`src/rtl/mux_sel_sequencer.sv`:
```
// Select sequencer for a downstream 4:1 mux: steps the 2-bit select either on a
// prescaler tick (auto) or on a debounced push-button press (manual).
module mux_sel_sequencer #(
  parameter int unsigned TICK_DIV   = 50000000,
  parameter int unsigned DEB_CYCLES = 1000000
) (
  input  logic       clk,
  input  logic       rst_n,
  input  logic       mode,
  input  logic       hold,
  input  logic       step_btn,
  output logic [1:0] s,
  output logic       s_chg,
  output logic       tick
);

  localparam int unsigned PW = $clog2(TICK_DIV);
  localparam int unsigned DW = $clog2(DEB_CYCLES);

  logic          btn_meta;
  logic          btn_sync;
  logic          btn_stable;
  logic          btn_stable_q;
  logic [DW-1:0] deb_cnt;
  logic [PW-1:0] pre_cnt;
  logic          step_evt;
  logic          adv;

  // Two-flop synchroniser for the raw asynchronous button
  always_ff @(posedge clk or negedge rst_n) begin
    if (!rst_n) begin
      btn_meta <= 1'b0;
      btn_sync <= 1'b0;
    end else begin
      btn_meta <= step_btn;
      btn_sync <= btn_meta;
    end
  end

  // Debouncer: accept a new level only after DEB_CYCLES consecutive differing samples
  always_ff @(posedge clk or negedge rst_n) begin
    if (!rst_n) begin
      btn_stable <= 1'b0;
      deb_cnt    <= '0;
    end else if (btn_sync == btn_stable) begin
      deb_cnt <= '0;
    end else if (deb_cnt == DW'(DEB_CYCLES - 1)) begin
      btn_stable <= btn_sync;
      deb_cnt    <= '0;
    end else begin
      deb_cnt <= deb_cnt + 1'b1;
    end
  end

  // Delayed copy of the stable level for rising-edge detection
  always_ff @(posedge clk or negedge rst_n) begin
    if (!rst_n) begin
      btn_stable_q <= 1'b0;
    end else begin
      btn_stable_q <= btn_stable;
    end
  end

  // Press event and advance request; hold blocks both sources
  always_comb begin
    step_evt = btn_stable & ~btn_stable_q;
    adv      = ~hold & (mode ? tick : step_evt);
  end

  // Prescaler: restarts from zero whenever auto mode is not actively running
  always_ff @(posedge clk or negedge rst_n) begin
    if (!rst_n) begin
      pre_cnt <= '0;
      tick    <= 1'b0;
    end else if (!mode || hold) begin
      pre_cnt <= '0;
      tick    <= 1'b0;
    end else if (pre_cnt == PW'(TICK_DIV - 1)) begin
      pre_cnt <= '0;
      tick    <= 1'b1;
    end else begin
      pre_cnt <= pre_cnt + 1'b1;
      tick    <= 1'b0;
    end
  end

  // Select counter, modulo-4, with a change pulse in the first cycle of a new value
  always_ff @(posedge clk or negedge rst_n) begin
    if (!rst_n) begin
      s     <= 2'b00;
      s_chg <= 1'b0;
    end else if (adv) begin
      s     <= s + 2'd1;
      s_chg <= 1'b1;
    end else begin
      s_chg <= 1'b0;
    end
  end

endmodule
```
`config.mk`:
```
export PLATFORM = asap7
export DESIGN_NAME = mux_sel_sequencer
export DESIGN_NICKNAME = d
export VERILOG_FILES = /design/src/rtl/mux_sel_sequencer.sv
export SDC_FILE = /design/constraint.sdc
export NUM_CORES = 1
export LEC_CHECK = 0
export BUFFER_PORTS_ARGS = -buffer_cell BUFx2_ASAP7_75t_R
export CAP_MARGIN = 20
export CORE_ASPECT_RATIO = 1.5
export CORE_MARGIN = 1
export CORE_UTILIZATION = 35
export CORNER = WC
export DETAILED_ROUTE_END_ITERATION = 12
export GPL_TIMING_DRIVEN = 0
export SLEW_MARGIN = 10
export SYNTH_ARGS = -nofsm -noshare
export SYNTH_HDL_FRONTEND = slang
export SYNTH_SLANG_ARGS = --single-unit
```
`constraint.sdc`:
```
# times in ps, capacitances in fF
create_clock -name clk -period 1415 [get_ports clk]
set_clock_uncertainty 5 [all_clocks]
set_input_delay 70.75 -clock clk [delete_from_list [all_inputs] [get_ports clk]]
set_output_delay 70.75 -clock clk [all_outputs]
set_load 2 [all_outputs]
```
==> impl_results.rst, run 1 <==
.. list-table::
   :header-rows: 1

   * - Metric
     - Value
   * - M2 layer wirelength in the final routing
     - around 220 µm
   * - Shortest clock period the worst path allows after layout
     - 514 ps
   * - Overall routing resource usage
     - 5.11%
   * - Maximum number of pins on one net before global-route repair
     - 21
   * - Worst Path Max Fanout
     - 10
   * - Sequential element share of the synthesized area
     - 54.0%
   * - Average wire length per cell after detail routing
     - 1.47 µm
   * - Number of antenna diodes
     - 0
   * - Buffers plus inverters on the worst setup path
     - 2
   * - Crit end category
     - flip-flop
   * - Final non-filler cell total
     - 404
   * - Required time worst endpoint
     - 1470 ps
   * - Worst reg-to-reg setup slack
     - 901 ps
   * - Synthesized netlist cell count
     - 234
   * - Final hold violation count
     - 0
   * - Number of iterations in the first detailed-routing pass
     - 3
   * - Post-layout utilization of the core
     - between 40% and 50%
   * - Class of the most critical setup path
     - flip-flop to flip-flop
   * - Die X-Extent
     - approximately 10 µm
   * - FF+latch count, synth
     - 54
   * - First-pass GRT wire length
     - 1.02 mm
   * - Chip height
     - 14.7 µm
   * - Top Metal Used
     - M5
   * - Tightest Pin Transition
     - 94.1 ps
   * - Finished layout cell area
     - 45.5 µm²
   * - Clock insertion delay at the later pin of the skew report
     - 88 ps
   * - M4 wirelength from detailed routing
     - 23 µm
   * - Number of buffers inserted by post-CTS setup repair
     - 0
   * - Vias per cell
     - 5.66
   * - Total instance count after detailed placement
     - 389
   * - Path class of the lowest-slack min-delay path
     - input pin to flip-flop
   * - Worst slew margin relative to its limit
     - 70.6%
   * - Unrepaired setup endpoints after global routing
     - no
   * - DPL Wire Length
     - 426 µm
   * - Port Buf Inserts
     - 8
   * - Achievable Freq
     - 1940 MHz
   * - Syn. warnings
     - 1
   * - Sequential cell area
     - 20.5 µm²
   * - Post-CTS Hold Fix Bufs
     - 7
   * - Maximum root-to-sink buffer count
     - 2
   * - Total negative slack for setup checks
     - 0 ps
   * - Critical path's top delay family
     - simple AND/OR/NAND/NOR gates
   * - Amount of wire on M3 after detailed routing
     - 335 µm
   * - Type of origin of the critical path
     - flip-flop
   * - CORE AREA
     - 105 µm²
   * - CTS tree
     - done
   * - Number of core rows
     - 46
   * - Max-slew violation count
     - 0
   * - Average size of a mapped cell
     - around 0.16 µm²
   * - Total leakage power
     - 423 nW
   * - # IOs
     - 9
   * - Post-CTS resize count
     - 0
   * - Final wirelength
     - 592 µm
   * - Count of fill cells added during filler insertion
     - roughly 550
   * - Initial core utilization
     - 36.2%
   * - Worst IR drop on VDD
     - 0.000342 V
   * - Distinct cell type count of the synthesized netlist
     - 27
   * - Clk Tree Root Cell
     - BUFx4_ASAP7_75t_R
   * - Data arrival at the endpoint of the critical path
     - between 500 and 600 ps
   * - Register clock-pin slew on the reported worst setup and hold paths
     - 47 ps
   * - Global placement routability congestion
     - 0.497
   * - CTS H-tree depth
     - 2
   * - Slowest CP cell
     - DFFASRHQNx1_ASAP7_75t_R
   * - Starting DRC count in detailed routing
     - between 40 and 50
   * - Number of endpoints failing setup at the final stage
     - 0
   * - Reported max-cap violation count
     - 0
   * - CTS Buf Count
     - 5
   * - DRC violations left
     - 0
   * - Power density over cell area
     - 939 nW/µm²
   * - Critical Path, Cell by Cell
     - OR4x1, BUFx3, OR3x1, BUFx3, OR4x1, XOR2x2, AND2x2
   * - Status
     - completed
   * - Area of the multi-input gates
     - 16.0 µm²
   * - Fraction of layout cells with a size suffix above 1
     - 23.1%
   * - Count of vias placed by the detailed router
     - between 2000 and 2500
   * - Post-synthesis instance area
     - approximately 38 µm²
   * - Commonest non-fill, non-tap cells in the layout
     - 54 x DFFASRHQNx1_ASAP7_75t_R, 54 x TIEHIx1_ASAP7_75t_R, 29 x AND3x1_ASAP7_75t_R, 22 x NAND2x1_ASAP7_75t_R
   * - Stage delay of the slowest cell on the critical path
     - approximately 130 ps
   * - Final Hold Slack
     - approximately 14 ps
   * - Total cell area at the placement stage
     - 44.0 µm²
   * - Fin nets
     - 316
   * - Number of sinks on the clock net
     - 54
   * - Floorplan die area
     - 155 µm²
   * - Antenna-violating nets left
     - 0
   * - Number of global-route vias before repair
     - 2195
   * - Area growth, synth to finish
     - 20.1%
   * - Gr ovfl total
     - 0
   * - Tcrit/Tclk final
     - 36.4%
[cell families (layout without fill, tap and decap cells)]
| logic type | after synthesis | count (layout) | synth area share [%] |
|---|---|---|---|
| and+or+nand+nor | 124 | 124 | 30.5 |
| DFF | 54 | 54 | 54.0 |
| buffers and inverters | 23 | 48 | 3.84 |
| AOI/OAI and AO/OA | 18 | 18 | 5.54 |
| xor gates and xnor gates | 14 | 14 | 6.00 |
| other | 1 | 54 | 0.115 |
[power breakdown]
part	internal [mW]	leakage, nW	switching (mW)
sequential	0.0201	101	0.000336
combinational	0.00128	309	0.00240
clock	0.00612	13.0	0.0121
[synthesized netlist by cell type]
master                   number  area [µm²]
AND2x4_ASAP7_75t_R            1       0.146
BUFx6f_ASAP7_75t_R            2       0.292
BUFx2_ASAP7_75t_R             4       0.292
OR3x1_ASAP7_75t_R            17        1.49
NAND2x1_ASAP7_75t_R          22        1.92
OA21x2_ASAP7_75t_R            2       0.204
NOR3x1_ASAP7_75t_R            2       0.321
AOI21x1_ASAP7_75t_R           2       0.233
XNOR2x1_ASAP7_75t_R           2       0.350
XNOR2x2_ASAP7_75t_R           2       0.321
AND4x1_ASAP7_75t_R            3       0.306
OAI21x1_ASAP7_75t_R          13        1.52
OR2x2_ASAP7_75t_R             6       0.525
BUFx3_ASAP7_75t_R             3       0.262
DFFASRHQNx1_ASAP7_75t_R      54        20.5
INVx1_ASAP7_75t_R            14       0.612
TIEHIx1_ASAP7_75t_R           1      0.0437
OR3x2_ASAP7_75t_R             1       0.102
AND2x2_ASAP7_75t_R           12        1.05
AOI22x1_ASAP7_75t_R           1       0.146
AND5x1_ASAP7_75t_R            2       0.233
NOR2x1_ASAP7_75t_R            4       0.350
AND3x1_ASAP7_75t_R           29        2.54
AND3x2_ASAP7_75t_R            4       0.408
OR5x1_ASAP7_75t_R             3       0.350
XOR2x2_ASAP7_75t_R           10        1.60
OR4x1_ASAP7_75t_R            18        1.84
[final timing paths]
kind / start / to / depth (start not counted)
max in group asynchronous: rst_n / btn_stable$_DFFE_PN0P_ / 4
hold / removal: hold / s_chg$_DFF_PN0_ / 3
min in group asynchronous: rst_n / deb_cnt[14]$_DFF_PN0_ / 3
setup / recovery: pre_cnt[0]$_DFF_PN0_ / pre_cnt[22]$_DFF_PN0_ / 7
setup reg to reg: pre_cnt[0]$_DFF_PN0_ / pre_cnt[22]$_DFF_PN0_ / 7
hold reg to reg: btn_meta$_DFF_PN0_ / btn_sync$_DFF_PN0_ / 1
[sequential cells by signal, summed over array words and instances, names as in the netlist]
signal / count
btn_meta: 1
btn_stable_q: 1
btn_stable: 1
pre_cnt: 26
s_chg: 1
tick: 1
s: 2
deb_cnt: 20
btn_sync: 1
[routing by layer]
metal | track usage (%) | up-vias
M6 | 0 | 0
M3 | 11.5 | 50
M5 | 2.03 | 0
M4 | 1.20 | 12
M7 | 0 | -
M2 | 9.99 | 1323
M1 | - | 903
[worst min-delay path, stage by stage]
cell	delay, ps
BUFx2_ASAP7_75t_R	19
BUFx2_ASAP7_75t_R	27
NOR2x1_ASAP7_75t_R	19
[final cells by class]
class                   count  area share (%)
plain buffers               9            1.86
clock buffers               5            1.12
clock inverters             3            1.09
inverters                  14            1.34
multi-input cells         156            35.0
flip-flops and latches     54            45.0
well taps                  92            5.89
tie cells                  54            5.19
repair buffers             17            3.52
[per-stage QoR]
stage | total power, mW | setup slack [ps]
after floorplan | 0.0235 | 920
after global placement | 0.0246 | 906
after detailed placement | 0.0250 | 906
after CTS | 0.0433 | 901
after global routing | 0.0449 | 886
final | 0.0428 | 901
No activity file was read; power rests on OpenSTA's default activity.
==> run 2: changes to the inputs <==
ABC_AREA = 1   (was not set)
clock period = 460 ps   (was 1415 ps; I/O delays follow)
==> run 2 against run 1 <==
Net effect:
- via count rose by 32%
- fmax rose by 22%
- critical path depth did not move
- total power rose to 3.5 times the previous value
- sequential share of layout area fell by 8.9 points
- count of clock-buffer cells in the layout rose by 1
- routed wire length rose by 42%
- first-iteration DRC count fell by 54%
- core utilization fell by 2.0 points
==> impl_results.rst, run 2 <==
.. list-table::
   :header-rows: 1

   * - Metric
     - Value
   * - Status
     - completed
   * - Clock insertion delay at the later pin of the skew report
     - 84 ps
   * - Worst Path Max Fanout
     - 10
   * - Number of buffers inserted by post-CTS setup repair
     - 0
   * - Number of global-route vias before repair
     - 2981
   * - Number of iterations in the first detailed-routing pass
     - 3
   * - Worst slew margin relative to its limit
     - 53.8%
   * - Chip height
     - roughly 16 µm
   * - Path class of the lowest-slack min-delay path
     - input pin to flip-flop
   * - Fraction of registers with async set or reset after synthesis
     - 100%
   * - Fin nets
     - roughly 430
   * - Starting DRC count in detailed routing
     - 22
   * - Gr ovfl total
     - 0
   * - Post-synth top cells
     - 54 x DFFASRHQNx1_ASAP7_75t_R, 52 x NOR2x1_ASAP7_75t_R, 42 x INVx1_ASAP7_75t_R, 39 x NAND2x1_ASAP7_75t_R, 26 x AND2x2_ASAP7_75t_R
   * - Maximum root-to-sink buffer count
     - 2
   * - Type of origin of the critical path
     - flip-flop
   * - CTS Buf Count
     - 5
   * - Area of the multi-input gates
     - 25.6 µm²
   * - CTS tree
     - done
   * - Power density over cell area
     - 2600 nW/µm²
   * - Die X-Extent
     - 11.6 µm
   * - Tightest Pin Transition
     - between 100 and 150 ps
   * - Clk Tree Root Cell
     - BUFx4_ASAP7_75t_R
   * - Unrepaired setup endpoints after global routing
     - no
   * - Final Hold Slack
     - 7.50 ps
   * - Achievable Freq
     - roughly 2400 MHz
   * - Overall routing resource usage
     - 5.66%
   * - Count of vias placed by the detailed router
     - 3018
   * - Fraction of layout cells with a size suffix above 1
     - between 20% and 30%
   * - Commonest non-fill, non-tap cells in the layout
     - 54 x DFFASRHQNx1_ASAP7_75t_R, 54 x TIEHIx1_ASAP7_75t_R, 52 x NOR2x1_ASAP7_75t_R, 42 x INVx1_ASAP7_75t_R, 39 x NAND2x1_ASAP7_75t_R
   * - Data arrival at the endpoint of the critical path
     - 472 ps
   * - Total leakage power
     - 510 nW
   * - Startpoint of the most critical setup path
     - pre_cnt[0]$_DFF_PN0_
   * - Port Buf Inserts
     - 8
   * - Crit end category
     - flip-flop
   * - Reg2reg start
     - pre_cnt[0]$_DFF_PN0_
   * - Sequential cell area
     - 20.5 µm²
   * - Global placement routability congestion
     - 0.520
   * - Finished layout cell area
     - about 57 µm²
   * - Final hold violation count
     - 0
   * - Antenna-violating nets left
     - 0
   * - Post-CTS resize count
     - 0
   * - Floorplan die area
     - 191 µm²
   * - Synthesized netlist cell count
     - 347
   * - Required time worst endpoint
     - 511 ps
   * - Average wire length per cell after detail routing
     - approximately 1.6 µm
   * - Total cell area at the placement stage
     - 55.3 µm²
   * - Final non-filler cell total
     - 533
   * - Sequential element share of the synthesized area
     - 42.1%
   * - First-pass GRT wire length
     - 1.41 mm
   * - Initial core utilization
     - 35.6%
   * - Top-count cell post-synth
     - DFFASRHQNx1_ASAP7_75t_R
   * - Register bank with the most flops
     - pre_cnt
   * - Maximum number of pins on one net before global-route repair
     - 27
   * - Reported max-cap violation count
     - 0
   * - Terminus of the critical flop-to-flop path
     - pre_cnt[20]$_DFF_PN0_
   * - DPL Wire Length
     - 659 µm
   * - Number of core rows
     - 53
   * - Final wirelength
     - 840 µm
   * - Overall Power
     - 0.148 mW
   * - Number of antenna diodes
     - 0
   * - Distinct cell type count of the synthesized netlist
     - 30
   * - Synth area leaders
     - DFFASRHQNx1_ASAP7_75t_R 42%, NOR2x1_ASAP7_75t_R 9.3%, NAND2x1_ASAP7_75t_R 7.0%, AOI21x1_ASAP7_75t_R 4.8%, AND2x2_ASAP7_75t_R 4.7%
   * - Area growth, synth to finish
     - 16.7%
   * - Total negative slack for setup checks
     - 0 ps
   * - Critical hold path startpoint
     - step_btn
   * - Tcrit/Tclk final
     - just over 90%
   * - Vias per cell
     - about 5.7
   * - Registers with the most flip-flops
     - pre_cnt x26, deb_cnt x20, s x2
   * - CORE AREA
     - 137 µm²
   * - Dominant cell type by area after synthesis
     - DFFASRHQNx1_ASAP7_75t_R
   * - Number of cells on the worst reg-to-reg path
     - 7
   * - M4 wirelength from detailed routing
     - 36 µm
   * - DRC violations left
     - 0
   * - # IOs
     - 9
   * - Average size of a mapped cell
     - 0.140 µm²
   * - Max-slew violation count
     - 0
   * - Total instance count after detailed placement
     - 516
   * - Flip-flop count of the largest register, all copies and words added
     - 26
   * - Post-CTS Hold Fix Bufs
     - 11
   * - M2 layer wirelength in the final routing
     - a little under 300 µm
   * - Shortest clock period the worst path allows after layout
     - 420 ps
   * - Worst IR drop on VDD
     - ~0.0013 V
   * - Count of fill cells added during filler insertion
     - between 700 and 800
   * - Area share of the leading cell type in the synthesized netlist
     - approximately 42%
   * - Prevailing post-synth register cell
     - DFFASRHQNx1_ASAP7_75t_R
   * - Critical path capture point
     - pre_cnt[20]$_DFF_PN0_
   * - Number of sinks on the clock net
     - 54
   * - CTS H-tree depth
     - 2
   * - Post-synthesis instance area
     - 48.7 µm²
   * - Worst reg-to-reg setup slack
     - about 40 ps
   * - Amount of wire on M3 after detailed routing
     - 494 µm
   * - Number of endpoints failing setup at the final stage
     - 0
   * - FF+latch count, synth
     - 54
   * - Class of the most critical setup path
     - flip-flop to flip-flop
   * - Register clock-pin slew on the reported worst setup and hold paths
     - 40 ps
   * - Syn. warnings
     - 1
[run 2: per-layer routing]
metal / up-vias / share of wire (%) / GRT usage, %
M1: 1210 / - / -
M2: 1714 / 35 / 10.9
M3: 81 / 59 / 13.9
M4: 13 / 4.3 / 1.11
M5: 0 / 1.4 / 1.04
M6: 0 / 0 / 0
M7: - / 0 / 0
[run 2: kinds of logic (layout without fill, tap and decap cells)]
logic type | count (synthesis) | in the layout | synth area share (%)
AOI/OAI and AO/OA | 46 | 46 | 10.5
xor gates and xnor gates | 8 | 8 | 2.64
buffers and inverters | 48 | 75 | 5.12
DFF | 54 | 54 | 42.1
other | 1 | 54 | 0.0899
and+or+nand+nor | 190 | 190 | 39.6
[run 2: cell type report]
cell class	count	share of cell area, %
well taps	106	5.44
flip-flops and latches	54	36.0
tie cells	54	4.16
clock buffers	6	1.21
plain buffers	5	1.03
repair buffers	21	3.59
inverters	43	3.36
multi-input cells	244	45.2
[run 2: power by group]
| group | leakage, nW | switching [mW] | internal [mW] | total, mW |
|---|---|---|---|---|
| combinational | 397 | 0.0134 | 0.0112 | 0.0250 |
| sequential | 101 | 0.00308 | 0.0664 | 0.0695 |
| clock | 11.6 | 0.0320 | 0.0212 | 0.0532 |
[run 2: per-stage QoR]
step	util, %	setup slack (ps)
floorplan	-	73.6
global placement	40.0	43.5
detailed placement	40.4	41.0
CTS	41.5	38.2
global route	41.5	18.9
finish	41.5	39.9
[run 2: worst min-delay path by stage]
| stage | end | slack, ps | depth (start not counted) |
|---|---|---|---|
| CTS | btn_meta$_DFF_PN0_ | 4 | 4 |
| finish | btn_meta$_DFF_PN0_ | 8 | 4 |
| global route | btn_meta$_DFF_PN0_ | 2 | 4 |
| floorplan | btn_meta$_DFF_PN0_ | -10 | 0 |
| global placement | btn_meta$_DFF_PN0_ | 25 | 1 |
| detailed placement | deb_cnt[16]$_DFF_PN0_ | 14 | 1 |
[run 2: worst max-delay path: stages (launching register included)]
cell,delay (ps)
DFFASRHQNx1_ASAP7_75t_R,126
NOR3x2_ASAP7_75t_R,64
NAND3x2_ASAP7_75t_R,53
INVx3_ASAP7_75t_R,21
NAND2x1_ASAP7_75t_R,21
OAI21x1_ASAP7_75t_R,33
BUFx12f_ASAP7_75t_R,45
AOI21x1_ASAP7_75t_R,21
